--- config.mk ---
export PLATFORM = asap7
export DESIGN_NAME = lcd_ctrl
export DESIGN_NICKNAME = d
export VERILOG_FILES = /design/src/rtl/lcd_ctrl.sv
export SDC_FILE = /design/constraint.sdc
export NUM_CORES = 1
export LEC_CHECK = 0
export BUFFER_PORTS_ARGS = -buffer_cell BUFx2_ASAP7_75t_R
export CORE_ASPECT_RATIO = 1.5
export CORE_UTILIZATION = 50
export CORNER = WC
export CTS_CLUSTER_SIZE = 24
export DETAILED_ROUTE_END_ITERATION = 10
export PLACE_DENSITY = 0.7
export SLEW_MARGIN = 20
export SYNTH_ARGS = -nofsm -noshare
export SYNTH_HDL_FRONTEND = slang
export SYNTH_SLANG_ARGS = --single-unit
--- constraint.sdc ---
# times in ps, capacitances in fF
create_clock -name clk -period 1663 [get_ports clk]
set_clock_uncertainty 10 [all_clocks]
set_input_delay 332.6 -clock clk [delete_from_list [all_inputs] [get_ports clk]]
set_output_delay 332.6 -clock clk [all_outputs]
set_load 1 [all_outputs]
--- src/rtl/lcd_ctrl.sv ---
// HD44780-style 8-bit LCD bus sequencer.
// Runs the power-up init sequence, then performs single-byte writes requested over valid/ready.
module lcd_ctrl #(
  parameter int POWERUP_CYC  = 750000,
  parameter int SETUP_CYC    = 4,
  parameter int EN_CYC       = 24,
  parameter int HOLD_CYC     = 4,
  parameter int CMD_WAIT_CYC = 2500,
  parameter int CLR_WAIT_CYC = 82000
) (
  input  logic       clk,
  input  logic       reset,
  input  logic       req_valid,
  input  logic       req_rs,
  input  logic [7:0] req_data,
  output logic       req_ready,
  output logic       init_done,
  output logic       busy,
  output logic [7:0] LCD,
  output logic       lcdRS,
  output logic       lcdRW,
  output logic       lcdEn
);

  localparam int MAX_A   = (POWERUP_CYC > CLR_WAIT_CYC) ? POWERUP_CYC : CLR_WAIT_CYC;
  localparam int MAX_B   = (CMD_WAIT_CYC > EN_CYC) ? CMD_WAIT_CYC : EN_CYC;
  localparam int MAX_CYC = (MAX_A > MAX_B) ? MAX_A : MAX_B;
  localparam int CNT_W   = $clog2(MAX_CYC + 1);

  localparam logic [CNT_W-1:0] L_PWRUP = CNT_W'(POWERUP_CYC - 1);
  localparam logic [CNT_W-1:0] L_SETUP = CNT_W'(SETUP_CYC - 1);
  localparam logic [CNT_W-1:0] L_EN    = CNT_W'(EN_CYC - 1);
  localparam logic [CNT_W-1:0] L_HOLD  = CNT_W'(HOLD_CYC - 1);
  localparam logic [CNT_W-1:0] L_CMD   = CNT_W'(CMD_WAIT_CYC - 1);
  localparam logic [CNT_W-1:0] L_CLR   = CNT_W'(CLR_WAIT_CYC - 1);

  typedef enum logic [2:0] {
    S_PWRUP,
    S_SETUP,
    S_PULSE,
    S_HOLD,
    S_WAIT,
    S_IDLE
  } state_t;

  state_t           r_state;
  logic [CNT_W-1:0] r_cnt;
  logic [2:0]       r_idx;
  logic [7:0]       r_data;
  logic             r_rs;
  logic             r_en;
  logic             r_ready;
  logic             r_init_done;
  logic             r_busy;

  logic [CNT_W-1:0] w_limit;
  logic             w_last;
  logic             w_clr_cmd;

  function automatic logic [7:0] init_rom(input logic [2:0] idx);
    case (idx)
      3'd0, 3'd1, 3'd2: init_rom = 8'h38;
      3'd3:             init_rom = 8'h0C;
      3'd4:             init_rom = 8'h01;
      3'd5:             init_rom = 8'h06;
      default:          init_rom = 8'h00;
    endcase
  endfunction

  // Clear and home need the long post-write wait; the same bytes as data do not.
  assign w_clr_cmd = !r_rs && ((r_data == 8'h01) || (r_data == 8'h02));

  always_comb begin
    w_limit = '0;
    case (r_state)
      S_PWRUP: w_limit = L_PWRUP;
      S_SETUP: w_limit = L_SETUP;
      S_PULSE: w_limit = L_EN;
      S_HOLD:  w_limit = L_HOLD;
      S_WAIT:  w_limit = w_clr_cmd ? L_CLR : L_CMD;
      default: w_limit = '0;
    endcase
  end

  assign w_last = (r_cnt == w_limit);

  always_ff @(posedge clk or negedge reset) begin
    if (!reset) begin
      r_state     <= S_PWRUP;
      r_cnt       <= '0;
      r_idx       <= '0;
      r_data      <= 8'h00;
      r_rs        <= 1'b0;
      r_en        <= 1'b0;
      r_ready     <= 1'b0;
      r_init_done <= 1'b0;
      r_busy      <= 1'b0;
    end else begin
      case (r_state)
        S_PWRUP: begin
          if (w_last) begin
            // LOAD folds into this edge: ROM[0] is on the bus as SETUP begins
            r_cnt   <= '0;
            r_data  <= init_rom(3'd0);
            r_rs    <= 1'b0;
            r_busy  <= 1'b1;
            r_state <= S_SETUP;
          end else begin
            r_cnt <= r_cnt + 1'b1;
          end
        end
        S_SETUP: begin
          if (w_last) begin
            r_cnt   <= '0;
            r_en    <= 1'b1;
            r_state <= S_PULSE;
          end else begin
            r_cnt <= r_cnt + 1'b1;
          end
        end
        S_PULSE: begin
          if (w_last) begin
            r_cnt   <= '0;
            r_en    <= 1'b0;
            r_state <= S_HOLD;
          end else begin
            r_cnt <= r_cnt + 1'b1;
          end
        end
        S_HOLD: begin
          if (w_last) begin
            r_cnt   <= '0;
            r_state <= S_WAIT;
          end else begin
            r_cnt <= r_cnt + 1'b1;
          end
        end
        S_WAIT: begin
          if (w_last) begin
            r_cnt <= '0;
            if (!r_init_done && (r_idx < 3'd5)) begin
              r_idx   <= r_idx + 3'd1;
              r_data  <= init_rom(r_idx + 3'd1);
              r_rs    <= 1'b0;
              r_state <= S_SETUP;
            end else begin
              r_init_done <= 1'b1;
              r_busy      <= 1'b0;
              r_ready     <= 1'b1;
              r_state     <= S_IDLE;
            end
          end else begin
            r_cnt <= r_cnt + 1'b1;
          end
        end
        S_IDLE: begin
          if (req_valid && r_ready) begin
            r_cnt   <= '0;
            r_data  <= req_data;
            r_rs    <= req_rs;
            r_ready <= 1'b0;
            r_busy  <= 1'b1;
            r_state <= S_SETUP;
          end
        end
        default: begin
          r_cnt   <= '0;
          r_state <= S_PWRUP;
        end
      endcase
    end
  end

  assign LCD       = r_data;
  assign lcdRS     = r_rs;
  assign lcdRW     = 1'b0;
  assign lcdEn     = r_en;
  assign req_ready = r_ready;
  assign init_done = r_init_done;
  assign busy      = r_busy;

endmodule

==> results of run 1 <==
==> synthesized netlist by cell type, drive strengths merged <==
cell type	n
OAI22	3
XOR2	3
OA21	13
OR5	8
OR3	12
TIEHI	1
BUF	20
DFFASRHQN	39
AND3	14
OAI21	18
AND5	2
OA22	2
OR2	7
AO22	5
AO32	4
OR4	4
AOI22	2
OA31	1
AND2	15
AO21	27
INV	38
XNOR2	2
AOI211	1
TIELO	1
NOR2	10
NAND3	1
AND4	7
AOI21	9
OA211	8
NAND2	15
AOI221	1
==> cell type report <==
cell class	count	area [um^2]	share of cell area (%)
clock buffers	6	0.437	1.02
inverters	38	1.68	3.90
multi-input cells	194	20.3	47.1
flip-flops and latches	39	14.8	34.4
well taps	78	2.27	5.29
tie cells	40	1.75	4.07
repair buffers	25	1.82	4.24
==> placed cells by master, fill, tap and decap left out, drive strengths merged, types with 10 or more instances in the layout <==
cell type and n:
OA21 13, INV 38, BUF 31, NOR2 10
OR3 12, AO21 27, AND2 15, DFFASRHQN 39
OAI21 18, AND3 14, TIEHI 39, NAND2 15
==> power breakdown <==
| part | internal [W] | switching, W | leakage [nW] |
|---|---|---|---|
| Sequential | 0.0000146 | 0 | 92.3 |
| Combinational | 0.000000294 | 0.00000104 | 406 |
| Clock | 0.00000287 | 0.00000670 | 5.66 |
| Total | 0.0000178 | 0.00000774 | 504 |
==> metal layers <==
layer / vias up / part of all wire [%] / global-route usage (%)
M7: - / 0 / 0
M6: 0 / 0 / 0
M5: 0 / 2.7 / 2.65
M4: 17 / 6.3 / 2.12
M3: 147 / 56 / 19.5
M2: 1582 / 34 / 16.7
M1: 1081 / - / -
==> cell families after synthesis <==
family	count (synthesis)	share of synthesized area (%)
AOI/OAI and AO/OA	94	27.3
xor gates and xnor gates	5	2.08
buffers and inverters	58	8.71
DFF	39	38.4
other	2	0.227
and+or+nand+nor	95	23.3
==> final timing paths <==
| check | start | endpoint | slack [ps] | cells after the start |
|---|---|---|---|---|
| setup / recovery | r_cnt[2]$_DFFE_PN0P_ | r_cnt[19]$_DFFE_PN0P_ | 927 | 7 |
| hold reg to reg | busy$_DFFE_PN0P_ | busy$_DFFE_PN0P_ | 74 | 1 |
| hold / removal | busy$_DFFE_PN0P_ | busy$_DFFE_PN0P_ | 74 | 1 |
| max in group asynchronous | reset | r_cnt[7]$_DFFE_PN0P_ | 1243 | 2 |
| min in group asynchronous | reset | r_cnt[4]$_DFFE_PN0P_ | 252 | 1 |
| setup reg to reg | r_cnt[2]$_DFFE_PN0P_ | r_cnt[19]$_DFFE_PN0P_ | 927 | 7 |
==> worst reg2reg max path: stages (launching register included) <==
cell                     delay, ps
DFFASRHQNx1_ASAP7_75t_R        143
OR5x1_ASAP7_75t_R               98
OR5x2_ASAP7_75t_R              102
OR4x2_ASAP7_75t_R               89
OR5x1_ASAP7_75t_R              102
OR5x1_ASAP7_75t_R               87
XOR2x2_ASAP7_75t_R              55
OA21x2_ASAP7_75t_R              31
==> state kept, by name (all words and copies together) (netlist names) <==
| name | count |
|---|---|
| req_ready | 1 |
| LCD | 8 |
| init_done | 1 |
| r_state | 3 |
| r_idx | 3 |
| busy | 1 |
| r_cnt | 20 |
| lcdRS | 1 |
| lcdEn | 1 |
==> metrics by stage <==
stage / cells / hold WS [ps]
6_report: 420 / 73.6
3_3_place_gp: 414 / 73.0
5_1_grt: 420 / 77.7
2_1_floorplan: 331 / 69.5
3_5_place_dp: 414 / 74.3
4_1_cts: 420 / 73.2
==> out/summary.md, run 1 <==
After detailed routing, the number of remaining DRC violations is 0. The smallest clock period supported by the final layout is computed as 736 ps. Counting the fill cells in the layout gives 435. The highest attainable clock frequency was 1360 MHz. The tools report the max-slew violation count as 0.

The critical path goes through OR5x1 > OR5x2 > OR4x2 > OR5x1 > OR5x1 > XOR2x2 > OA21x2. The tool flagged a number of max-cap violations equal to 0. The worst path meets setup with 927 ps of slack. The residual antenna-violating net count after detailed routing was 0.

The logs give 293 for the cell count after synthesis and 57.3% for the utilization after layout. From left edge to right edge, the die measures 9.16 um. The number of buffers between clock root and the deepest sink is 2, and the overall fraction of global-route tracks in use is 8.48%.

The maximum number of pins on one net before global-route repair is 21. For this configuration, the core starts out at a cell density of 51.3%. Summed over its instances, the top area cell type makes up 38.4% of the synthesized netlist area. Setup repair after global routing left no endpoint under its margin.

The via count was 2827. The tools report the setup TNS after final layout as 0 ps. The worst hold-check path type is register to register.

The number of buffers and inverters on the critical path is 0. By instance count, the cell type seen most on the critical path is OR5x1_ASAP7_75t_R. The clock-pin slew on the worst setup and hold paths was 52 ps; the number of buffers created by CTS was 5.

The last weighted congestion value of the routability-driven placer was 0.569; the average cell area after synthesis was 0.131 um^2. The largest driver fanout on the critical path came out at 8. Total setup buffers inserted after CTS: 0. CTS built an H-tree with a depth of 2. The run gives 50 um as the M4 layer wire length in the routed design.

The tree is rooted in a BUFx2_ASAP7_75t_R. The synthesized flop and latch total was 39. The total power density per cell area was 606 mW/mm^2; the post-route fraction of the period consumed by the critical path was 44.3%.

Row generation in the floorplan step produced 39 rows. The logs give 26.4% for the normalized max-slew margin and 117 um^2 for the die area. The height of the die was 12.7 um. Data on the critical path arrives at its endpoint at 788 ps. For the final setup violation count, the log shows 0. The run finished with clean final reports. The worst-case IR drop observed on VDD is 0.308 mV.

The number of primary I/O pins came out at 26. The via count of the first global-routing pass is 2517, and the post-synthesis cell area is 38.5 um^2. After detailed routing, the average wire length per cell comes to 1.89 um. The worst-case setup slack after placement is 930 ps, and the M3 routed wirelength is 447 um. The critical path class was register to register. The tools report the type of element capturing the critical path as a register.

The HPWL after detailed placement is 600 um. Sequential elements use 38.4% of the synthesized area. Summing all non-filler instances in the final layout gives an area of 43.0 um^2. The number of distinct library cells after synthesis was 38. The clock reaches the later pin of the worst-skew pair after 82 ps. Summed over all layers, the routed wires come to 792 um.

The initial DRC count was 56; the count of buffers from port buffering was 24. Power comes to 0.0000260 W. From synthesis to final layout, the design area changed by 11.7%. For the worst setup path, the data required time is 1715 ps.

The cell accounting for the most synthesized area was DFFASRHQNx1_ASAP7_75t_R. TritonCTS built the clock tree. Cell leakage power: 504 nW. Clock tree synthesis found a total of 39 sinks. The core region is 75.1 um^2. The first detailed-routing pass ran for 2 iterations. The number of antenna diodes in the final layout is 0. For the pin with the worst max-slew slack, the measured transition is 236 ps. The run gives 1 as the warning count from the yosys run. For this design, the slowest cell found on the critical path is DFFASRHQNx1_ASAP7_75t_R.

For this run the aggregate overflow at the end of global routing stands at 0. After detailed routing, the number of vias per cell comes to 6.73. Routed length on M2: 273 um. The logs give 1260 um for the first-pass GRT wire length and 0 for the post-cts sizing count. The tools report the number of hold-slack violations in the final timing report as 0. For the hold buffer count at CTS, the log shows 0.

The worst setup path is launched from a register. The largest stage delay on the critical path was 143 ps; the post-place instance area was 42.6 um^2. The cell family contributing the most delay on the critical path is simple AND/OR/NAND/NOR gates.

By area the synthesized netlist is led by DFFASRHQNx1_ASAP7_75t_R 38%, AO21x1_ASAP7_75t_R 6.1%, OAI21x1_ASAP7_75t_R 5.5%, INVx1_ASAP7_75t_R 4.2%, OA21x2_ASAP7_75t_R 3.4%. The fraction of layout instances using a drive strength above 1 was 25.4%. The final layout contains 355 nets.
Power figures use the tool's default switching activity.
==> inputs of run 2 (changes only) <==
--- a/config.mk
+++ b/config.mk
@@ -5,13 +5,14 @@
 export SDC_FILE = /design/constraint.sdc
 export NUM_CORES = 1
 export LEC_CHECK = 0
+export ABC_AREA = 1
 export BUFFER_PORTS_ARGS = -buffer_cell BUFx2_ASAP7_75t_R
 export CORE_ASPECT_RATIO = 1.5
 export CORE_UTILIZATION = 50
 export CORNER = WC
 export CTS_CLUSTER_SIZE = 24
 export DETAILED_ROUTE_END_ITERATION = 10
-export PLACE_DENSITY = 0.7
+export PLACE_DENSITY = 0.69
 export SLEW_MARGIN = 20
 export SYNTH_ARGS = -nofsm -noshare
 export SYNTH_HDL_FRONTEND = slang
==> constraint.sdc (replaced) <==
# times in ps, capacitances in fF
create_clock -name clk -period 720 [get_ports clk]
set_clock_uncertainty 10 [all_clocks]
set_input_delay 144 -clock clk [delete_from_list [all_inputs] [get_ports clk]]
set_output_delay 144 -clock clk [all_outputs]
set_load 1 [all_outputs]
==> run 2 against run 1 <==
  * Final area increased by 15%
  * Maximum frequency is 14% higher
  * Sequential share of layout area decreased by 4.4 points
  * Sequential cell count is the same
  * Synthesized cell count rose by 14%
  * Via count grew 4.0%
  * Sequential power grew 92%
  * First-iteration DRC count shrank 30%
  * Cell count up 14%
==> out/summary.md, run 2 <==
The logs give 0.556 (-2.3%) for the last weighted congestion value of the routability-driven placer and 711 ps (-77 ps) for the critical path arrival. In the layout the commonest cells are 46 x INVx1_ASAP7_75t_R, 40 x NAND2x1_ASAP7_75t_R, 39 x DFFASRHQNx1_ASAP7_75t_R, 39 x TIEHIx1_ASAP7_75t_R, 34 x BUFx2_ASAP7_75t_R. The worst register-to-register path begins at r_state[0]$_DFFE_PN0P_. The area of the core region came out at 85.7 um^2 (+14%). The commonest cells after synthesis are 46 x INVx1_ASAP7_75t_R, 40 x NAND2x1_ASAP7_75t_R, 39 x DFFASRHQNx1_ASAP7_75t_R, 33 x NOR2x1_ASAP7_75t_R, 32 x OAI21x1_ASAP7_75t_R. The via count normalized by instance count is 6.14 (-8.8%). The initial core utilization is 50.9% (-0.43 points), and the path length in cells of the critical path is 9 (+2).

TritonCTS built the clock tree. The buffering stage count on the worst path with inverters included came out at 4 (+4). The path class of the tightest hold or removal check is input pin to async pin. The number of primary I/O pins was 26 (unchanged); the final setup violation count was 0 (unchanged). The via count was 2939 (+4.0%). The flow ran to the end, and the final reports show no timing, DRC or antenna violations. The overall fraction of global-route tracks in use is 8.32% (-0.16 points).

The clock-pin slew on the worst setup and hold paths came out at 35 ps (-17 ps). The dominant combinational cell family by area after synthesis is simple AND/OR/NAND/NOR gates. Number of buffers between clock root and the deepest sink: 2 (unchanged). Detailed-route wire length per cell: 1.71 um (-9.3%). The warning count from the yosys run is 1 (unchanged).

Startpoint class of the critical path: a register. The shortest period the worst path allows was 646 ps (-90.3 ps). Overall die width: 9.62 um (+5.0%). For the antenna cell count, the log shows 0 (unchanged). The actual transition at the worst max-transition pin works out to 194 ps (-41.7 ps). The leading register cell type out of synthesis was DFFASRHQNx1_ASAP7_75t_R. Via count of the first global-routing pass: 2908 (+16%). The number of sinks driven by the clock tree was 39 (unchanged); the normalized max-slew margin was 39.4% (+13 points). The largest driver fanout on the critical path was 17 (+9). The fraction of layout instances using a drive strength above 1 is 24.3% (-1.1 points). The half-perimeter wire length of the detailed placement result was 683 um (+14%); the hold buffer count at CTS was 0 (unchanged).

The number of max-cap violations is 0 (unchanged), and the setup TNS after final layout is 0 ps (unchanged). For the residual antenna-violating net count after detailed routing, the log shows 0 (unchanged). The flip-flop count of the largest register after layout works out to 20 (unchanged). The largest stage delay on the critical path is 156 ps (+12 ps).

Maximum number of pins on one net before global-route repair: 22 (+4.8%). DFFASRHQNx1_ASAP7_75t_R takes more of the synthesized area than any other cell. Setup repair after global routing left no endpoint under its margin. The run gives 335 (+14%) as the cell count after synthesis. Among all stages on the critical path, the largest delay is contributed by DFFASRHQNx1_ASAP7_75t_R.

The logs give 81 ps (about the same) for the clock latency on the worst-skew pair and 0 (unchanged) for the number of hold-slack violations in the final timing report. The tools report the number of distinct library cells after synthesis as 30 (-21%). The area added between synthesis and finish was 13.3%. The type of element capturing the critical path is a register. The height of the die came out at 13.4 um (+5.4%). The most common cell in the synthesized netlist is INVx1_ASAP7_75t_R. The global route total overflow came out at 0 (unchanged). The tools report the portion of the post-synthesis area used by sequential elements as 33.9% (-4.5 points). Number of H-tree levels: 2 (unchanged). The count of buffers from port buffering is 24 (unchanged).

The run gives 0 (unchanged) as the post-cts sizing count. The logs give 129 um^2 (+11%) for the die area and 48.5 um^2 (+14%) for the post-place instance area. Depth of the most critical reg-to-reg path: 9 (+2). Among cell families on the critical path, the largest total delay comes from buffers and inverters. The max-slew violation count was 0 (unchanged); the area share of fa/ha/maj cells after synthesis was 0% (unchanged). The smallest setup slack after layout was 74.1 ps (-853 ps). The run gives 819 um (+3.4%) as the aggregate routed wire length.

The signal on the critical path passes through BUFx2 > INVx1 > AND3x1 > INVx1 > AO21x1 > INVx1 > NOR3x1 > NAND2x2 > OAI21x1. The area share of the largest cell type after synthesis is 33.9% (-4.5 points). After synthesis, the cell types taking the most area are DFFASRHQNx1_ASAP7_75t_R 34%, OAI21x1_ASAP7_75t_R 8.6%, NAND2x1_ASAP7_75t_R 8.0%, NOR2x1_ASAP7_75t_R 6.6%, INVx1_ASAP7_75t_R 4.6%. For the number of search-and-repair iterations in the first detailed-routing pass, the log shows 3 (+1). The synthesized flop and latch total is 39 (unchanged). The remaining design rule violation count was 0 (unchanged); the share of synthesized registers carrying an async set or reset was 100% (unchanged). The total power density per cell area is 1340 mW/mm^2 (+120%). The tools report the initial DRC count as 39 (-30%).

The fraction of synthesized cell area in xor and xnor cells is 5.15% (+3.1 points). The largest register by flop count was r_cnt. The tools report the cell row count as 42 (+7.7%). The logs give 0 (unchanged) for the total setup buffers inserted after CTS and 1550 MHz (+14%) for the highest attainable clock frequency. The fraction of the mapped netlist area in compound gates came out at 21.8% (-5.5 points).

Basic-gate share of the synthesized area counting and, or, nand and nor cells: 30.0% (+6.7 points). The launching instance or port of the critical path is r_state[0]$_DFFE_PN0P_. The run gives 585 nW (+16%) as the cell leakage power. Most frequent cell on the critical path: INVx1_ASAP7_75t_R. For the first-pass GRT wire length, the log shows 1330 um (+5.2%).

The tools report the post-synthesis cell area as 43.6 um^2 (+13%). The peak supply drop came out at 0.613 mV (+99%). Post-route fraction of the period consumed by the critical path: 89.7% (+45 points). By startpoint and endpoint, the worst setup path is classified as register to register. Final layout net count: 406 (+14%).

The clock root buffer is BUFx4_ASAP7_75t_R. For the number of buffers created by CTS, the log shows 5 (unchanged). The cell area after layout was 49.4 um^2 (+15%). Most common cell after layout, fill and taps aside: INVx1_ASAP7_75t_R.

The run gives 74.5 ps (-855 ps) as the worst-case setup slack after placement. The data required time at the worst endpoint is 785 ps (-930 ps), and the average cell area after synthesis is 0.130 um^2 (-0.94%).
==> run 2: changes by cell type after synthesis, sizes merged, moves of 6 or more <==
cell,delta
NAND2,+33
NOR2,+26
AO21,-16
OAI21,+14
INV,+12
XOR2,+9
OA211,-8
OR5,-8
AND3,-7
AND4,-7
NAND3,+7
AO32,+6
==> run 2: worst paths after layout <==
check / slack, ps / end
worst min register to register: 78 / init_done$_DFFE_PN0P_
worst min-delay path: 69 / r_idx[1]$_DFFE_PN0P_
worst max register to register: 74 / LCD[1]$_DFFE_PN0P_
worst max-delay path: 74 / LCD[1]$_DFFE_PN0P_
min in group clk: 78 / init_done$_DFFE_PN0P_
max in group asynchronous: 478 / busy$_DFFE_PN0P_
==> run 2: stage by stage <==
stage           power, W  hold slack, ps  cells  utilization [%]
2_1_floorplan  0.0000309            73.8    373                -
3_3_place_gp   0.0000328            77.5    471             56.5
3_5_place_dp   0.0000328            79.2    471             56.5
4_1_cts        0.0000668            70.1    479             57.6
5_1_grt        0.0000683            67.3    479             57.6
6_report       0.0000663            69.0    479             57.6
==> run 2: cell type report <==
| cell class | count | area [um^2] |
|---|---|---|
| inverters | 50 | 2.25 |
| flip-flops and latches | 39 | 14.8 |
| multi-input cells | 225 | 24.8 |
| repair buffers | 33 | 2.41 |
| tie cells | 40 | 1.75 |
| fillers | 509 | 36.3 |
| clock buffers | 8 | 0.933 |
| well taps | 84 | 2.45 |
==> run 2: report_power, final <==
part	leakage, nW	internal, W	switching, W
Combinational	495	0.000000703	0.00000254
Sequential	73.9	0.0000282	0
Clock	15.8	0.0000181	0.0000162
Total	585	0.0000470	0.0000187
==> run 2: kinds of logic (layout without fill, tap and decap cells) <==
group	after synthesis	in the layout
AOI/OAI and AO/OA	83	83
xor gates and xnor gates	14	14
buffers and inverters	69	91
DFF	39	39
other	2	40
and+or+nand+nor	128	128
==> run 2: per-layer routing <==
layer  vias to the layer above  routed length [um]  global-route usage, %
M7                           -                   0                      0
M6                           0                   0                      0
M5                           0                  24                   2.59
M4                          19                  41                   1.76
M3                         110                 507                   21.0
M2                        1659                 245                   14.3
M1                        1151                   -                      -
==> inputs of run 3 (changes only) <==
--- a/config.mk
+++ b/config.mk
@@ -7,12 +7,14 @@
 export LEC_CHECK = 0
 export ABC_AREA = 1
 export BUFFER_PORTS_ARGS = -buffer_cell BUFx2_ASAP7_75t_R
+export CELL_PAD_IN_SITES_DETAIL_PLACEMENT = 0
+export CELL_PAD_IN_SITES_GLOBAL_PLACEMENT = 1
 export CORE_ASPECT_RATIO = 1.5
-export CORE_UTILIZATION = 50
+export CORE_UTILIZATION = 49
 export CORNER = WC
 export CTS_CLUSTER_SIZE = 24
 export DETAILED_ROUTE_END_ITERATION = 10
-export PLACE_DENSITY = 0.69
+export PLACE_DENSITY = 0.82
 export SLEW_MARGIN = 20
 export SYNTH_ARGS = -nofsm -noshare
 export SYNTH_HDL_FRONTEND = slang
==> run 3 against run 2 <==
  * Critical path depth rose by 3
  * Register-to-register slack barely moved
  * Hold slack got worse by 9.0 ps
  * Sequential power barely moved
  * Total power barely moved
  * Non-clock buffer count fell by 1
  * Final area did not move
  * Via count fell by 0.88%
  * Core utilization fell by 0.81 points
  * Maximum frequency fell by 0.13%
  * Global-route usage fell by 0.39 points
  * Critical path type unchanged
  * Largest power group unchanged
==> out/summary.md, run 3 (synthesized netlist as in run 2, its figures left out) <==
The clock-pin slew on the worst setup and hold paths came out at 33 ps (about the same). The detailed-route wire length per cell is 1.70 um (-0.65%). For the number of H-tree levels, the log shows 2 (unchanged). The tools report the launching instance or port of the critical path as r_state[1]$_DFFE_PN0P_. The smallest setup slack after layout came out at 73.2 ps (-0.815 ps). The height of the die is 13.6 um (+0.86%), and the fraction of layout instances using a drive strength above 1 is 24.1% (-0.19 points). The via count is 2913 (-0.88%). The tools report the number of sinks driven by the clock tree as 39 (unchanged). The normalized max-slew margin was 38.3% (-1.1 points).

The worst-case setup slack after placement came out at 74.9 ps (+0.436 ps). The worst hold-check path type is input pin to async pin. Leaving out fill and tap cells, the most frequent cell in the layout is INVx1_ASAP7_75t_R. The shortest period the worst path allows was 647 ps (+0.815 ps); the footprint of the flip-flops and latches was 14.8 um^2 (unchanged).

For the antenna cell count, the log shows 0 (unchanged). The area of the multi-input gates is 24.8 um^2 (unchanged), and the hold buffer count at CTS is 0 (unchanged). The tools report the last weighted congestion value of the routability-driven placer as 0.586 (+5.5%). In this run the critical register-to-register path is launched from r_state[1]$_DFFE_PN0P_. The clock root buffer is BUFx4_ASAP7_75t_R. The area of the core region was 87.0 um^2 (+1.4%); the cell leakage power was 587 nW (+0.26%). The run gives 2 (-1) as the number of search-and-repair iterations in the first detailed-routing pass. The setup TNS after final layout was 0 ps (unchanged). The die area is 131 um^2 (+1.7%). The post-cts sizing count was 0 (unchanged).

Critical path arrival: 711 ps (about the same). The initial DRC count was 17 (-56%). The run gives 670 um (-1.8%) as the half-perimeter wire length of the detailed placement result.

The number of buffers created by CTS is 5 (unchanged). The remaining design rule violation count came out at 0 (unchanged). STA classifies the critical path startpoint as a register. The switching power summed over all nets is 0.0000186 W (-0.36%). For the residual antenna-violating net count after detailed routing, the log shows 0 (unchanged). Via count normalized by instance count: 6.09 (-0.68%). STA classifies the critical path endpoint as a register.

The highest attainable clock frequency was 1550 MHz (-0.13%); the hold slack was 60.0 ps (-9.04 ps). Leaving out fill and tap cells, the most frequent cells in the layout are 46 x INVx1_ASAP7_75t_R, 40 x NAND2x1_ASAP7_75t_R, 39 x DFFASRHQNx1_ASAP7_75t_R, 39 x TIEHIx1_ASAP7_75t_R, 33 x NOR2x1_ASAP7_75t_R. The tools report the total chip power as 0.0000662 W (about the same).

The peak supply drop was 0.773 mV (+26%). The run gives 26 (unchanged) as the number of primary I/O pins. The global route total overflow is 0 (unchanged). The tools report the total of fill cells in the finished design as 524 (+2.9%). The number of buffers between clock root and the deepest sink was 2 (unchanged).

Setup repair after global routing left no endpoint under its margin. The tools report the maximum number of pins on one net before global-route repair as 24 (+9.1%). The run gives 405 (-0.25%) as the final layout net count. Area added between synthesis and finish: 13.3% (unchanged).

The number of max-cap violations came out at 0 (unchanged). For the clock latency on the worst-skew pair, the log shows 81 ps (about the same). Switching share of power: 28.1% (-0.073 points).

Combinational cell fraction of total power: 5.6% (about the same). The run gives 42 (unchanged) as the cell row count. The total power density per cell area came out at 1340 mW/mm^2 (about the same).

The largest driver fanout on the critical path is 9 (-8). The critical path in this run is classified as register to register. Counting flops per register, the top entry is r_cnt. The max-slew violation count was 0 (unchanged). The total setup buffers inserted after CTS was 0 (unchanged); the post-route fraction of the period consumed by the critical path was 89.8% (+0.11 points).

The overall fraction of global-route tracks in use is 7.92% (-0.39 points). The tools report the internal portion of total power as 0.0000470 W (about the same). The data required time at the worst endpoint is 784 ps (about the same), and the number of hold-slack violations in the final timing report is 0 (unchanged).

The clock network fraction of total power came out at 51.8% (about the same). The flow ran to the end, and the final reports show no timing, DRC or antenna violations. The final setup violation count is 0 (unchanged). The overall die width works out to 9.70 um (+0.80%). The aggregate routed wire length came out at 812 um (-0.85%). For the first-pass GRT wire length, the log shows 1310 um (-1.2%).

TritonCTS built the clock tree. The via count of the first global-routing pass was 2818 (-3.1%); the fraction of power consumed by sequential logic was 42.6% (about the same). The count of buffers from port buffering is 24 (unchanged).

The flip-flop count of the largest register after layout was 20 (unchanged). Initial core utilization: 50.1% (-0.72 points). The actual transition at the worst max-transition pin works out to 198 ps (+3.64 ps).
run 3: cell count changes in the layout (fill, tap and decap cells not counted):
| cell | before | now |
|---|---|---|
| BUFx2_ASAP7_75t_R | 34 | 32 |
| BUFx6f_ASAP7_75t_R | 0 | 1 |
run 3: routing by layer:
| metal | track usage [%] | wire length [um] | vias to the layer above |
|---|---|---|---|
| M6 | 0 | 0 | 0 |
| M7 | 0 | 0 | - |
| M4 | 1.49 | 36 | 20 |
| M2 | 14.4 | 273 | 1649 |
| M1 | - | - | 1149 |
| M3 | 19.7 | 483 | 95 |
| M5 | 2.34 | 18 | 0 |
run 3: per-stage QoR:
step	util, %	cell area, um^2	instances
2_1_floorplan	-	45.3	373
3_3_place_gp	55.7	48.5	470
3_5_place_dp	55.7	48.5	470
4_1_cts	56.8	49.4	478
5_1_grt	56.8	49.4	478
6_report	56.8	49.4	478
run 3: path summary, 6_finish.rpt:
check                                        end  slack, ps  cells past startpoint
min in group clk           init_done$_DFFE_PN0P_         77                      1
min reg2reg                init_done$_DFFE_PN0P_         77                      1
max in group asynchronous   r_cnt[7]$_DFFE_PN0P_        483                      2
max                           LCD[2]$_DFFE_PN0P_         73                     12
min                         r_cnt[0]$_DFFE_PN0P_         60                      1
max reg2reg                   LCD[2]$_DFFE_PN0P_         73                     12
run 3: worst max-delay path: stages, from the launching register on:
cell and delay, ps:
DFFASRHQNx1_ASAP7_75t_R 155, NAND3x2_ASAP7_75t_R 67, INVx1_ASAP7_75t_R 45, AOI21x1_ASAP7_75t_R 36, INVx1_ASAP7_75t_R 22, NAND3x1_ASAP7_75t_R 26, NOR2x1_ASAP7_75t_R 27, NAND2x2_ASAP7_75t_R 29
NOR2x2_ASAP7_75t_R 27, AOI21x1_ASAP7_75t_R 69, INVx2_ASAP7_75t_R 38, NAND2x2_ASAP7_75t_R 58, OAI21x1_ASAP7_75t_R 24
run 3: power groups by stage:
stage / sequential, W / clock (W) / combinational [W]
2_1_floorplan: 0.0000291 / 0 / 0.00000177
3_3_place_gp: 0.0000291 / 0 / 0.00000364
3_5_place_dp: 0.0000291 / 0 / 0.00000365
4_1_cts: 0.0000282 / 0.0000349 / 0.00000366
5_1_grt: 0.0000282 / 0.0000365 / 0.00000395
6_report: 0.0000282 / 0.0000343 / 0.00000369
run 3: cell type report:
| class | instances | area share [%] |
|---|---|---|
| well taps | 84 | 4.96 |
| clock buffers | 8 | 1.89 |
| tie cells | 40 | 3.54 |
| multi-input cells | 225 | 50.3 |
| inverters | 50 | 4.55 |
| flip-flops and latches | 39 | 29.9 |
| repair buffers | 32 | 4.87 |
